`src/rtl/i2c_lat_seq.sv`:
```
// i2c_lat_seq: byte-level command sequencer for the Lattice EFB hard I2C
// primary. It turns user write/read transactions into the Wishbone register
// accesses the EFB expects: prescale/enable at init, TXDR/CMDR writes,
// SR polling and RXDR reads.
//
// Ports:
//   clk, rst                  system clock, async active-high reset
//   cmd_vld/cmd_rdy           command handshake (cmd_rw, cmd_addr, cmd_len)
//   wr_data/wr_vld/wr_rdy     write byte stream
//   rd_data/rd_vld/rd_rdy     read byte stream
//   done, err, busy           transaction status (err valid with done)
//   wb_*                      Wishbone master towards the EFB slave port
//
// state      | meaning
// -----------+--------------------------------------------------
// INIT0      | write BR0 = PRESCALE[7:0]
// INIT1      | write BR1 = PRESCALE[15:8]
// INIT2      | write CR  = 0x80 (core enable)
// IDLE       | ready for a command
// ADDR_TX    | write TXDR = {addr, rw}
// ADDR_CMD   | write CMDR = 0x94 (start + write)
// POLL       | read SR until the phase target, error or timeout
// WWAIT      | wait for a user write byte
// WTX        | write TXDR = data byte
// WCMD       | write CMDR = 0x14 (write)
// RCMD       | write CMDR = 0x24, or 0x2C for the last byte
// RRD        | read RXDR
// RHOLD      | present read byte until rd_rdy
// STOP_CMD   | write CMDR = 0x44 (stop)
// STOP_POLL  | read SR until BUSY clears or timeout
// DONE       | one-cycle done pulse

module i2c_lat_seq #(
  parameter logic [7:0]  BASE_ADDR = 8'h40,
  parameter logic [15:0] PRESCALE  = 16'd100,
  parameter int          LEN_W     = 8,
  parameter int          POLL_MAX  = 1024
) (
  input  logic             clk,
  input  logic             rst,
  input  logic             cmd_vld,
  output logic             cmd_rdy,
  input  logic             cmd_rw,
  input  logic [6:0]       cmd_addr,
  input  logic [LEN_W-1:0] cmd_len,
  input  logic [7:0]       wr_data,
  input  logic             wr_vld,
  output logic             wr_rdy,
  output logic [7:0]       rd_data,
  output logic             rd_vld,
  input  logic             rd_rdy,
  output logic             done,
  output logic [1:0]       err,
  output logic             busy,
  output logic             wb_cyc,
  output logic             wb_stb,
  output logic             wb_we,
  output logic [7:0]       wb_adr,
  output logic [7:0]       wb_dat_o,
  input  logic [7:0]       wb_dat_i,
  input  logic             wb_ack
);

  localparam int PC_W = $clog2(POLL_MAX + 1);

  localparam logic [7:0] A_CR   = BASE_ADDR + 8'd0;
  localparam logic [7:0] A_CMDR = BASE_ADDR + 8'd1;
  localparam logic [7:0] A_BR0  = BASE_ADDR + 8'd2;
  localparam logic [7:0] A_BR1  = BASE_ADDR + 8'd3;
  localparam logic [7:0] A_TXDR = BASE_ADDR + 8'd4;
  localparam logic [7:0] A_SR   = BASE_ADDR + 8'd5;
  localparam logic [7:0] A_RXDR = BASE_ADDR + 8'd7;

  typedef enum logic [3:0] {
    S_INIT0, S_INIT1, S_INIT2, S_IDLE,
    S_ADDR_TX, S_ADDR_CMD, S_POLL, S_WWAIT,
    S_WTX, S_WCMD, S_RCMD, S_RRD,
    S_RHOLD, S_STOP_CMD, S_STOP_POLL, S_DONE
  } state_t;

  typedef enum logic [1:0] {PH_ADDR, PH_WR, PH_RD} phase_t;

  state_t           state, state_nxt;
  phase_t           phase, phase_nxt;
  logic             wb_act, wb_act_nxt;
  logic             rw_q, rw_nxt;
  logic [6:0]       addr_q, addr_nxt;
  logic [LEN_W-1:0] rem_q, rem_nxt;
  logic [1:0]       err_q, err_nxt;
  logic [PC_W-1:0]  poll_cnt, poll_cnt_nxt;
  logic [7:0]       wbyte_q, wbyte_nxt;
  logic [7:0]       rdata_q, rdata_nxt;

  logic             acc_req, acc_we, acc_done, poll_last;
  logic [7:0]       acc_adr, acc_dat;

  assign acc_done  = wb_act & wb_ack;
  assign poll_last = (poll_cnt == PC_W'(POLL_MAX - 1));

  // Bus fields come from the current state, so they stay stable for the
  // whole access; gating with wb_act keeps them at zero while idle.
  assign wb_cyc   = wb_act;
  assign wb_stb   = wb_act;
  assign wb_we    = wb_act & acc_we;
  assign wb_adr   = wb_act ? acc_adr : 8'h00;
  assign wb_dat_o = (wb_act & acc_we) ? acc_dat : 8'h00;
  assign err      = err_q;
  assign rd_data  = rdata_q;

  always_ff @(posedge clk or posedge rst) begin
    if (rst) begin
      state    <= S_INIT0;
      phase    <= PH_ADDR;
      wb_act   <= 1'b0;
      rw_q     <= 1'b0;
      addr_q   <= '0;
      rem_q    <= '0;
      err_q    <= '0;
      poll_cnt <= '0;
      wbyte_q  <= '0;
      rdata_q  <= '0;
    end else begin
      state    <= state_nxt;
      phase    <= phase_nxt;
      wb_act   <= wb_act_nxt;
      rw_q     <= rw_nxt;
      addr_q   <= addr_nxt;
      rem_q    <= rem_nxt;
      err_q    <= err_nxt;
      poll_cnt <= poll_cnt_nxt;
      wbyte_q  <= wbyte_nxt;
      rdata_q  <= rdata_nxt;
    end
  end

  always_comb begin
    state_nxt    = state;
    phase_nxt    = phase;
    wb_act_nxt   = 1'b0;
    rw_nxt       = rw_q;
    addr_nxt     = addr_q;
    rem_nxt      = rem_q;
    err_nxt      = err_q;
    poll_cnt_nxt = poll_cnt;
    wbyte_nxt    = wbyte_q;
    rdata_nxt    = rdata_q;
    acc_req      = 1'b0;
    acc_we       = 1'b0;
    acc_adr      = 8'h00;
    acc_dat      = 8'h00;
    cmd_rdy      = 1'b0;
    wr_rdy       = 1'b0;
    rd_vld       = 1'b0;
    done         = 1'b0;
    busy         = 1'b0;

    case (state)
      S_INIT0: begin
        acc_req = 1'b1; acc_we = 1'b1; acc_adr = A_BR0; acc_dat = PRESCALE[7:0];
        if (acc_done) state_nxt = S_INIT1;
      end
      S_INIT1: begin
        acc_req = 1'b1; acc_we = 1'b1; acc_adr = A_BR1; acc_dat = PRESCALE[15:8];
        if (acc_done) state_nxt = S_INIT2;
      end
      S_INIT2: begin
        acc_req = 1'b1; acc_we = 1'b1; acc_adr = A_CR; acc_dat = 8'h80;
        if (acc_done) state_nxt = S_IDLE;
      end
      S_IDLE: begin
        cmd_rdy = 1'b1;
        if (cmd_vld) begin
          rw_nxt    = cmd_rw;
          addr_nxt  = cmd_addr;
          rem_nxt   = cmd_len;
          err_nxt   = 2'd0;
          state_nxt = S_ADDR_TX;
        end
      end
      S_ADDR_TX: begin
        busy = 1'b1;
        acc_req = 1'b1; acc_we = 1'b1; acc_adr = A_TXDR; acc_dat = {addr_q, rw_q};
        if (acc_done) state_nxt = S_ADDR_CMD;
      end
      S_ADDR_CMD: begin
        busy = 1'b1;
        acc_req = 1'b1; acc_we = 1'b1; acc_adr = A_CMDR; acc_dat = 8'h94;
        if (acc_done) begin
          phase_nxt    = PH_ADDR;
          poll_cnt_nxt = '0;
          state_nxt    = S_POLL;
        end
      end
      S_POLL: begin
        busy = 1'b1;
        acc_req = 1'b1; acc_adr = A_SR;
        if (acc_done) begin
          // Priority: arbitration loss, then NACK (not meaningful while
          // reading), then the TRRDY target, then timeout.
          if (wb_dat_i[3]) begin
            err_nxt   = 2'd2;
            state_nxt = S_STOP_CMD;
          end else if (wb_dat_i[5] && (phase != PH_RD)) begin
            err_nxt   = 2'd1;
            state_nxt = S_STOP_CMD;
          end else if (wb_dat_i[2]) begin
            case (phase)
              PH_ADDR: begin
                if (rem_q == '0) state_nxt = S_STOP_CMD;
                else if (!rw_q)  state_nxt = S_WWAIT;
                else             state_nxt = S_RCMD;
              end
              PH_WR:   state_nxt = (rem_q == '0) ? S_STOP_CMD : S_WWAIT;
              default: state_nxt = S_RRD;
            endcase
          end else if (poll_last) begin
            err_nxt   = 2'd3;
            state_nxt = S_STOP_CMD;
          end else begin
            poll_cnt_nxt = poll_cnt + 1'b1;
          end
        end
      end
      S_WWAIT: begin
        busy   = 1'b1;
        wr_rdy = 1'b1;
        if (wr_vld) begin
          wbyte_nxt = wr_data;
          rem_nxt   = rem_q - 1'b1;
          state_nxt = S_WTX;
        end
      end
      S_WTX: begin
        busy = 1'b1;
        acc_req = 1'b1; acc_we = 1'b1; acc_adr = A_TXDR; acc_dat = wbyte_q;
        if (acc_done) state_nxt = S_WCMD;
      end
      S_WCMD: begin
        busy = 1'b1;
        acc_req = 1'b1; acc_we = 1'b1; acc_adr = A_CMDR; acc_dat = 8'h14;
        if (acc_done) begin
          phase_nxt    = PH_WR;
          poll_cnt_nxt = '0;
          state_nxt    = S_POLL;
        end
      end
      S_RCMD: begin
        busy = 1'b1;
        acc_req = 1'b1; acc_we = 1'b1; acc_adr = A_CMDR;
        // Last byte is read with NACK so the slave releases the bus.
        acc_dat = (rem_q == LEN_W'(1)) ? 8'h2C : 8'h24;
        if (acc_done) begin
          phase_nxt    = PH_RD;
          poll_cnt_nxt = '0;
          state_nxt    = S_POLL;
        end
      end
      S_RRD: begin
        busy = 1'b1;
        acc_req = 1'b1; acc_adr = A_RXDR;
        if (acc_done) begin
          rdata_nxt = wb_dat_i;
          state_nxt = S_RHOLD;
        end
      end
      S_RHOLD: begin
        busy   = 1'b1;
        rd_vld = 1'b1;
        if (rd_rdy) begin
          rem_nxt   = rem_q - 1'b1;
          state_nxt = (rem_q == LEN_W'(1)) ? S_STOP_CMD : S_RCMD;
        end
      end
      S_STOP_CMD: begin
        busy = 1'b1;
        acc_req = 1'b1; acc_we = 1'b1; acc_adr = A_CMDR; acc_dat = 8'h44;
        if (acc_done) begin
          poll_cnt_nxt = '0;
          state_nxt    = S_STOP_POLL;
        end
      end
      S_STOP_POLL: begin
        busy = 1'b1;
        acc_req = 1'b1; acc_adr = A_SR;
        if (acc_done) begin
          if (!wb_dat_i[6]) begin
            state_nxt = S_DONE;
          end else if (poll_last) begin
            // An earlier error is the more useful one to report.
            if (err_q == 2'd0) err_nxt = 2'd3;
            state_nxt = S_DONE;
          end else begin
            poll_cnt_nxt = poll_cnt + 1'b1;
          end
        end
      end
      S_DONE: begin
        done      = 1'b1;
        state_nxt = S_IDLE;
      end
      default: state_nxt = S_INIT0;
    endcase

    // Request goes up one cycle after entering an access state (guaranteed
    // idle gap) and drops the cycle after ack.
    wb_act_nxt = acc_req & ~acc_done;
  end

endmodule

```
`config.mk`:
```
export PLATFORM = asap7
export DESIGN_NAME = i2c_lat_seq
export DESIGN_NICKNAME = d
export VERILOG_FILES = /design/src/rtl/i2c_lat_seq.sv
export SDC_FILE = /design/constraint.sdc
export NUM_CORES = 1
export LEC_CHECK = 0
export ABC_AREA = 1
export BUFFER_PORTS_ARGS = -buffer_cell BUFx2_ASAP7_75t_R
export CAP_MARGIN = 30
export CORE_UTILIZATION = 58
export CORNER = TC
export CTS_CLUSTER_SIZE = 24
export DETAILED_ROUTE_END_ITERATION = 16
export PLACE_DENSITY = 0.8
export SYNTH_ARGS = -nofsm -noshare
export SYNTH_HDL_FRONTEND = slang
export SYNTH_SLANG_ARGS = --single-unit
```
`constraint.sdc`:
```
# times in ps, capacitances in fF
create_clock -name clk -period 370 [get_ports clk]
set_input_delay 0 -clock clk [delete_from_list [all_inputs] [get_ports clk]]
set_output_delay 0 -clock clk [all_outputs]
set_load 5 [all_outputs]
```
# ---- After elaboration in Yosys (flattened, before gate mapping)
# Index checks and enable logic that the tools add are counted.
# W data, S select, Z words.
dict set report op_classes {
  addsub 2
  reduce_logical 24
  n_bitwise 4
  eq_ne 46
  muxes 65
}
# cell n
set ops {}
lappend ops {{$mux W4} 23}
lappend ops {{$mux W11} 8}
lappend ops {{$pmux W8 S8} 1}
lappend ops {{$pmux W4 S14} 1}
lappend ops {{$pmux W7 S7} 1}
lappend ops {{$ne A2 B2 Y1 const B} 22}
lappend ops {{$mux W8} 5}
lappend ops {{$pmux W11 S3} 1}
lappend ops {{$eq A4 B4 Y1 const B} 8}
lappend ops {{$mux W2} 13}
lappend ops {{$pmux W8 S3} 1}
lappend ops {{$eq A4 B3 Y1 const B} 4}
lappend ops {{$reduce_and A15 Y1} 1}
lappend ops {{$pmux W2 S3} 2}
lappend ops {{$reduce_bool A3 Y1} 4}
lappend ops {{$reduce_or A12 Y1} 1}
lappend ops {{$add A11 B1 Y11 const B} 1}
lappend ops {{$eq A11 B10 Y1 const B} 1}
lappend ops {{$reduce_or A11 Y1} 1}
lappend ops {{$reduce_and A9 Y1} 1}
lappend ops {{$reduce_or A9 Y1} 1}
lappend ops {{$eq A4 B2 Y1 const B} 2}
lappend ops {{$eq A8 B1 Y1 const B} 1}
lappend ops {{$logic_not A8 Y1} 1}
lappend ops {{21 further kinds} 36}
dict set report totals {
  inputBits 38
  regBits 52
  output_inout_bits 34
}

# ---- Longest topological paths before layout
# Gate-level depths: netlist (run 1).
dict set report logic_depth {
  word_depth 8
  ltp_mapped 11
}

# ---- Least setup slack after synthesis (run 1)
# No wires, ideal clock.
dict set report synth_path {
  path_type {reg-to-reg}
  startpoint {register state[0]}
  endpoint {register poll_cnt[7]}
  t_arrival_ps 260.5
  slack_ps 85.6
  path_stages_with_launch 11
  path_cell_list {DFFASRHQNx1 > BUFx6f > INVx4 > NAND2x1 > NOR2x1 > INVx3 > NAND3x2 > AOI21x1 > BUFx6f > OAI21x1 > OAI21x1}
}
dict set report synth_between {
  elab_chain_len 4
}
# element line_no
set synth_lines {}
lappend synth_lines {{start, declared} 83} ;# state_t state, state_nxt;
lappend synth_lines {{start signal, assigned} 123} ;# state <= state_nxt;
lappend synth_lines {{$eq A4 B4 Y1 or $eq A4 B3 Y1 (tied branches)} 157} ;# case (state)
lappend synth_lines {{$reduce_or A4 Y1 (no source line)} --}
lappend synth_lines {{$ne A2 B1 Y1 (no source line) or $reduce_bool A3 Y1 (tied branches)} --}
lappend synth_lines {{$reduce_and A8 Y1 (no source line)} --}
lappend synth_lines {{end signal, assigned} 130} ;# poll_cnt <= poll_cnt_nxt;
lappend synth_lines {{end, declared} 90} ;# logic [PC_W-1:0] poll_cnt, poll_cnt_nxt;
# Several ways; a longest one is shown, not always the timed one.
# A chain may end at the register's enable or synchronous reset.

# ---- Final worst setup path (run 1)
dict set report layout_path {
  startpoint {register state[2]}
  endpoint {output wb_dat_o[5]}
}
dict set report layout_between {
  elab_chain_len 5
}
# element line_no
set layout_lines {}
lappend layout_lines {{$eq A4 B4 Y1, or another cell as far along} 157}
lappend layout_lines {{$reduce_or A9 Y1 (no source line)} --}
lappend layout_lines {{$mux W1} 157}
lappend layout_lines {{$and A1 B1 Y1} 106} ;# assign wb_dat_o = (wb_act & acc_we) ? acc_dat : 8'h00;
lappend layout_lines {{$mux W8 *} 106}
lappend layout_lines {{end, declared} 59} ;# output logic [7:0] wb_dat_o,
# Every way passes the cells marked *; elsewhere a longest branch is shown, timed or not.

==> results of run 1 <==
## power breakdown
part	leakage [nW]	switching [mW]	internal [mW]
logic	50.3	0.450	0.315
registers	8.87	0.0511	0.245
clock network	0.793	0.0537	0.0290
## cell usage after synthesis, types with 6 or more instances
cell type	count
INVx2	6
AND2x2	15
AO21x1	34
INVx1	66
OR3x1	10
AOI21x1	23
NOR2x2	8
NAND2x2	10
OAI21x1	50
BUFx2	11
BUFx6f	6
NAND2x1	42
AND3x1	22
NOR2x1	58
OA21x2	21
DFFASRHQNx1	52
## stage by stage
stage	setup slack [ps]	cells	hold slack, ps	area, sq um	util, %
6_report	15.61	779	1.839	76.46	78.74
5_1_grt	3.866	779	0.3054	76.46	78.74
4_1_cts	13.38	779	0.4361	76.40	78.68
3_5_place_dp	23.10	650	25.28	66.70	68.69
3_3_place_gp	33.32	650	24.90	66.70	68.69
2_1_floorplan	85.63	521	7.456	60.94	-
## per-layer routing
metal	part of all wire, %	vias to the layer above	track usage [%]
M7	0	-	0
M6	0	0	0
M5	3.2	0	2.581
M4	9.1	53	2.525
M3	53	337	24.34
M2	35	2605	24.63
M1	-	1913	-
## worst max path at each step
stage                                    start                 endpoint  slack, ps  cells after the start
final                     state[2]$_DFFE_PP0P_              wb_dat_o[5]         16                      8
after CTS                 state[0]$_DFFE_PP0P_                wb_adr[0]         13                      9
after floorplan           state[0]$_DFFE_PP0P_  poll_cnt[7]$_DFFE_PP0P_         86                     10
after global routing      state[0]$_DFFE_PP0P_              wb_dat_o[5]          4                      8
after detailed placement  state[1]$_DFFE_PP0P_  poll_cnt[9]$_DFFE_PP0P_         23                      7
after global placement    state[1]$_DFFE_PP0P_  poll_cnt[2]$_DFFE_PP0P_         33                      7
## layout make-up
cell class | instances | area [sq um] | share of cell area, %
Clock buffer | 7 | 0.6415 | 0.8391
Clock inverter | 1 | 0.07290 | 0.09535
Inverter | 76 | 3.587 | 4.691
Multi-Input combinational cell | 317 | 33.15 | 43.36
Sequential cell | 52 | 19.71 | 25.78
Tap cell | 72 | 2.100 | 2.746
Tie cell | 56 | 2.449 | 3.204
Timing Repair Buffer | 198 | 14.74 | 19.28
## critical path, stage by stage (launching register included)
cell and delay (ps):
DFFASRHQNx1 80, BUFx6f 28, BUFx3 22, NOR2x2 24, NAND2x1 36, INVx1 19
AO221x1 31, OA21x2 25, BUFx2 28
## sequential cells by signal (all words and copies together) (netlist names)
register,flops
wb_cyc,1
rem_q,8
phase,2
addr_q,7
poll_cnt,11
rw_q,1
err,2
wbyte_q,8
rd_data,8
state,4
## what timing repair did
action / 4_1_cts / 5_1_grt
gates resized for setup: 0 / 1
hold buffers: 114 / 0
setup buffers: 7 / 0
hold endpoints to repair: 92 / 0
gates cloned: 0 / 0
setup endpoints to repair: 2 / 2
## cells by family (layout without fill, tap and decap cells)
| group | count (synthesis) | count (layout) | synth area share, % |
|---|---|---|---|
| buffers and inverters | 96 | 282 | 9.706 |
| xor gates and xnor gates | 3 | 3 | 0.8213 |
| other | 2 | 56 | 0.1493 |
| DFF | 52 | 52 | 33.65 |
| and+or+nand+nor | 179 | 179 | 30.81 |
| AOI/OAI and AO/OA | 135 | 135 | 24.86 |
==> flow_summary.ini, run 1 <==
[die]
die_w_um = 12.05
fp.dieH_um = 12.05
rows = 36
initial_core_util_pct = 60.33
pin_count = 72
dieArea_sq_um = 145.2
fp.coreArea_sq_um = 97.10

[sta]
setup-tns-final_ps = 0
slew_headroom_pct = 28.05
period_needed_ps = 354.4
final_max_slew_viol_count = 0
setup_viol = 0
finalCritPeriodShare_pct = 95.78
worst-slew-pin-transition_ps = 230.2
rsz0062_at_grt = false
hold_viol = 0
fmax_mhz = 2822
skew_ps = 6.674

[clocking]
worstSkewPairLatency_ps = 60
cts_made_buffers = 5
clockBufferDepth = 2
clk_root_buffer_cell = BUFx2
h-tree-depth = 2
path_clk_slew_ps = 48
cts_sinks = 52
tritoncts = built

[synth]
syn_avg_cell_area_sq_um = 0.1254
synthCells = 467
yosysTopAreaCellShare_pct = 33.65
synth_top_flop_cell = DFFASRHQNx1
ys_ff_latch = 52
synthTopCellsByArea = DFFASRHQNx1 (34%), OAI21x1 (10%), NOR2x1 (8.7%)
yosysUniqueCellTypes = 34
yosys_warnings = 1
ys_seq_area_share_pct = 33.65
yosysTopAreaCell = DFFASRHQNx1
netlist_area_sq_um = 58.58
async_flop_share_pct = 100.0

[grt]
grt_usage_pct = 11.18
grt_pass1_vias = 4714
grt_pass1_wl_mm = 2.181
gr-total-overflow = 0
grt_max_degree = 53

[power]
p_leak_nw = 59.98
powerDensity_mw_per_mm2 = 14950
peakVddDrop_uv = 5837
finalPower_mw = 1.143

[worst_setup_path]
worstReg2RegEnd = rem_q[5]$_DFFE_PP0P_
arrival_ps = 354
endpoint_kind = output port
startpoint_type = flop
cp.required_ps = 370
reg2reg_slack_ps = 25
r2r_cells = 11
crit_type = flop to output port
path_max_fanout = 8
r2r_start = state[2]$_DFFE_PP0P_

[final_layout]
syn2layout_area_growth_pct = 30.51
final_common_cell = BUFx2
fillers = 499
drive_gt1_share_pct = 39.75
n_antenna_cell = 0
layout_common_cells = BUFx2 (187), INVx1 (65), NOR2x1 (57), DFFASRHQNx1 (52), TIEHIx1 (52)
finalNetCount = 744

[hold_path]
holdPathEnd = rem_q[0]$_DFFE_PP0P_
hold_depth = 6
hold_start = cmd_len[0]
hold_class = input port to flop

[place]
gp_congestion = 0.5641
numPortBuffers = 67
place_hpwl_um = 899.5

[drt]
post_drt_wl_per_cell_um = 1.666
first_iter_violations = 106
detail-route-antenna-nets = 0
vias = 4908
wl_mm = 1.298
drcViolationCount = 0
wl_m3_um = 682
wl_m4_um = 118
first_pass_iters = 4
m2_length_um = 455
viasPerCell = 6.300

[status]
status = completed

[run]
cap_violations = 0
No activity file was read; power rests on OpenSTA's default activity.
==> run 2, diff against run 1 <==
- CORE_UTILIZATION: 58 -> 50
- PLACE_DENSITY: 0.8 -> 0.7
==> flow_summary.ini, run 2 (synthesis results as in run 1) <==
[drt]
drcViolationCount = 0
post_drt_wl_per_cell_um = 1.636
first_pass_iters = 4
viasPerCell = 6.182
vias = 4828
first_iter_violations = 116
detail-route-antenna-nets = 0
wl_mm = 1.278

[clocking]
h-tree-depth = 2
tritoncts = built
clk_root_buffer_cell = BUFx4
cts_sinks = 52
cts_made_buffers = 5
worstSkewPairLatency_ps = 60
path_clk_slew_ps = 29
clockBufferDepth = 2

[sta]
fmax_mhz = 2837
final_max_slew_viol_count = 0
rsz0062_at_grt = false
skew_ps = 4.881
slew_headroom_pct = 25.76
worst-slew-pin-transition_ps = 237.6
setup-tns-final_ps = 0
setup_viol = 0
period_needed_ps = 352.5
finalCritPeriodShare_pct = 95.26
hold_viol = 0
timing.hold.ws_ps = 0.9594

[grt]
grt_pass1_vias = 4692
gr-total-overflow = 0
grt_max_degree = 53
grt_pass1_wl_mm = 2.103
grt_usage_pct = 9.756

[final_layout]
multi_input_area_sq_um = 33.15
n_antenna_cell = 0
final-seq-area_sq_um = 19.71
syn2layout_area_growth_pct = 31.06
layout_common_cells = BUFx2 (177), INVx1 (65), NOR2x1 (57), DFFASRHQNx1 (52), TIEHIx1 (52)
regMostFlops = poll_cnt
final_common_cell = BUFx2
finalNetCount = 740
fin_cells = 781
fillers = 626
largest_reg_flops = 11
drive_gt1_share_pct = 39.40

[worst_setup_path]
reg2reg_slack_ps = 42
r2r_cells = 7
timing.critical_path.from = state[1]$_DFFE_PP0P_
path_max_fanout = 11
endpoint_kind = output port
r2r_start = state[0]$_DFFE_PP0P_
cp.required_ps = 370
arrival_ps = 352
crit_type = flop to output port
worstReg2RegEnd = wbyte_q[0]$_DFFE_PP0P_
startpoint_type = flop

[die]
fp.dieH_um = 12.82
dieArea_sq_um = 164.5
initial_core_util_pct = 51.77
fp.coreArea_sq_um = 113.2
die_w_um = 12.82
rows = 39
pin_count = 72

[power]
p_leak_nw = 60.53
powerDensity_mw_per_mm2 = 15130
peakVddDrop_uv = 7628
finalPower_mw = 1.162

[place]
place_hpwl_um = 936.8
gp_congestion = 0.6212
numPortBuffers = 67
dp_cells = 658

[hold_path]
hold_start = wb_dat_i[2]
holdPathEnd = rd_data[2]$_DFFE_PP0P_
hold_class = input port to flop
hold_depth = 4

[run]
cap_violations = 0

[status]
status = completed
[run 2: cell count changes in the layout (fill, tap and decap cells not counted)]
cell / previous run / this run
BUFx10: 1 / 2
BUFx2: 187 / 177
BUFx4: 0 / 5
BUFx8: 0 / 1
INVx3: 3 / 2
BUFx3: 16 / 15
BUFx6f: 1 / 2
[run 2: what timing repair did]
| action | in CTS | in global routing |
|---|---|---|
| hold buffers | 110 | 0 |
| gates resized for setup | 0 | 1 |
| hold endpoints to repair | 86 | 0 |
| setup buffers | 4 | 1 |
| setup endpoints to repair | 2 | 3 |
[run 2: worst max path at each step]
stage | to | slack (ps)
after floorplan | poll_cnt[7]$_DFFE_PP0P_ | 86
after global placement | poll_cnt[2]$_DFFE_PP0P_ | 34
after detailed placement | poll_cnt[6]$_DFFE_PP0P_ | 31
after CTS | wb_dat_o[2] | 4
after global routing | wb_adr[0] | 2
final | wb_adr[0] | 18
[run 2: report_power, final]
group / leakage [nW] / total [mW] / internal, mW / switching [mW]
Sequential: 8.87 / 0.296 / 0.246 / 0.0503
Clock: 1.45 / 0.108 / 0.0562 / 0.0519
Combinational: 50.2 / 0.757 / 0.311 / 0.446
Total: 60.5 / 1.16 / 0.613 / 0.548
[run 2: per-stage QoR]
| stage | worst slack (ps) | instance area, sq um | util (%) |
|---|---|---|---|
| 2_1_floorplan | 85.63 | 60.94 | - |
| 3_3_place_gp | 34.11 | 67.05 | 59.26 |
| 3_5_place_dp | 30.83 | 67.05 | 59.26 |
| 4_1_cts | 4.321 | 76.57 | 67.67 |
| 5_1_grt | 2.353 | 76.78 | 67.85 |
| 6_report | 17.54 | 76.78 | 67.85 |
[run 2: cell type report]
type	instances	share of cell area [%]
clock buffer	8	1.424
inverter	76	4.671
multi-input combinational	317	43.18
sequential	52	25.67
tap	78	2.962
tie	56	3.190
timing repair buffer	194	18.89
[run 2: routing by layer]
layer	vias up	part of all wire [%]	global-route usage [%]	wire (um)
M6	0	0	0	0
M1	1905	-	-	-
M4	44	11	3.255	136
M7	-	0	0	0
M2	2614	35	20.97	444
M3	263	51	20.67	658
M5	2	3.0	2.533	38
[run 2: critical path, cell delays in order (launching register included)]
cell,delay [ps]
DFFASRHQNx1,59
BUFx3,32
INVx2,14
NAND2x1,31
NOR2x2,34
INVx2,19
NAND3x2,13
BUFx3,30
OA21x2,29
BUFx2,27
==> run 3, diff against run 2 <==
- CORE_UTILIZATION: 50 -> 52
- PLACE_DENSITY: 0.7 -> 0.71
==> flow_summary.ini, run 3 (synthesis results as in run 1) <==
[die]
dieArea_sq_um = 159.1
rows = 39
pin_count = 72
fp.dieH_um = 12.61
die_w_um = 12.61
initial_core_util_pct = 52.56
fp.coreArea_sq_um = 111.5

[final_layout]
n_antenna_cell = 0
finalNetCount = 752
final_common_cell = BUFx2
largest_reg_flops = 11
syn2layout_area_growth_pct = 32.21
layout_common_cells = BUFx2 (191), INVx1 (65), NOR2x1 (57), DFFASRHQNx1 (52), TIEHIx1 (52)
drive_gt1_share_pct = 40.56
regMostFlops = poll_cnt

[worst_setup_path]
endpoint_kind = output port
arrival_ps = 358
cp.required_ps = 370
crit_type = flop to output port
startpoint_type = flop
path_max_fanout = 7

[sta]
setup_viol = 0
fmax_mhz = 2796
worst-slew-pin-transition_ps = 230.3
slew_headroom_pct = 28.02
skew_ps = 6.886
finalCritPeriodShare_pct = 96.66
hold_viol = 0
period_needed_ps = 357.6
final_max_slew_viol_count = 0
setup-tns-final_ps = 0

[grt]
grt_pass1_wl_mm = 2.138
grt_pass1_vias = 4702
grt_max_degree = 53
gr-total-overflow = 0
grt_usage_pct = 10.04

[clocking]
tritoncts = built
h-tree-depth = 2
clk_root_buffer_cell = BUFx2
clockBufferDepth = 2
cts_sinks = 52
cts_made_buffers = 5
path_clk_slew_ps = 48
worstSkewPairLatency_ps = 60

[place]
place_hpwl_um = 911.6
numPortBuffers = 67
gp_congestion = 0.6036

[power]
powerDensity_mw_per_mm2 = 14900
peakVddDrop_uv = 7271
finalPower_mw = 1.154
p_leak_nw = 61.05

[drt]
drcViolationCount = 0
wl_mm = 1.274
wl_m4_um = 112
vias = 4832
detail-route-antenna-nets = 0
post_drt_wl_per_cell_um = 1.607
first_pass_iters = 3
first_iter_violations = 66
viasPerCell = 6.093
m2_length_um = 463
wl_m3_um = 659

[run]
cap_violations = 0

[status]
status = completed

[hold_path]
hold_class = input port to flop
==> run 3: layer usage <==
metal | up-vias | part of all wire, % | global-route usage [%]
M6 | 0 | 0 | 0
M2 | 2588 | 36 | 22.75
M3 | 271 | 52 | 21.12
M1 | 1929 | - | -
M5 | 0 | 3.1 | 2.472
M7 | - | 0 | 0
M4 | 44 | 8.8 | 2.565
==> run 3: worst max-delay path, cell delays in order, from the launching register on <==
cell and delay [ps]:
DFFASRHQNx1 91, BUFx3 35, AND2x2 33, NAND2x1 35, INVx1 17, AO221x1 31, OA21x2 25, BUFx2 27
==> run 3: what timing repair did <==
action,CTS,global route
gates resized for setup,0,2
hold buffers,117,1
setup buffers,9,1
endpoints found under the hold margin,92,1
setup endpoints to repair,2,2
gates cloned,0,0
==> run 3: cell type report <==
type	count	area (sq um)
multi-input combinational	317	33.21
timing repair buffer	206	15.50
sequential	52	19.71
clock inverter	1	0.07290
tap	78	2.274
inverter	76	3.587
tie	56	2.449
fill	637	34.00
clock buffer	7	0.6415
==> run 3: final timing paths <==
check                                          start  slack, ps  depth (start not counted)                endpoint
max in group asynchronous                        rst        317                          3  rd_data[5]$_DFFE_PP0P_
worst min register to register  phase[0]$_DFFE_PP0P_         68                          1    phase[0]$_DFFE_PP0P_
worst max register to register  state[0]$_DFFE_PP0P_         25                         10    rem_q[1]$_DFFE_PP0P_
worst max-delay path            state[0]$_DFFE_PP0P_         12                          7             wb_dat_o[5]
min in group asynchronous                        rst          5                          3  wbyte_q[7]$_DFFE_PP0P_
worst min-delay path                      cmd_len[3]          2                          6    rem_q[3]$_DFFE_PP0P_
==> run 3: metrics by stage <==
step / std cells / util, % / setup WS (ps) / instance area [sq um] / hold slack [ps]
3_5_place_dp: 657 / 60.09 / 26.05 / 66.97 / 25.33
2_1_floorplan: 521 / - / 85.63 / 60.94 / 7.456
3_3_place_gp: 657 / 60.09 / 32.34 / 66.97 / 25.09
4_1_cts: 791 / 69.24 / 5.349 / 77.17 / 0.1736
6_report: 793 / 69.49 / 12.36 / 77.45 / 2.158
5_1_grt: 793 / 69.49 / -1.693 / 77.45 / 0.6597
==> run 3: where the power goes <==
group | internal, mW | switching (mW)
logic | 0.326 | 0.449
registers | 0.245 | 0.0518
clock network | 0.0289 | 0.0531
total | 0.600 | 0.554
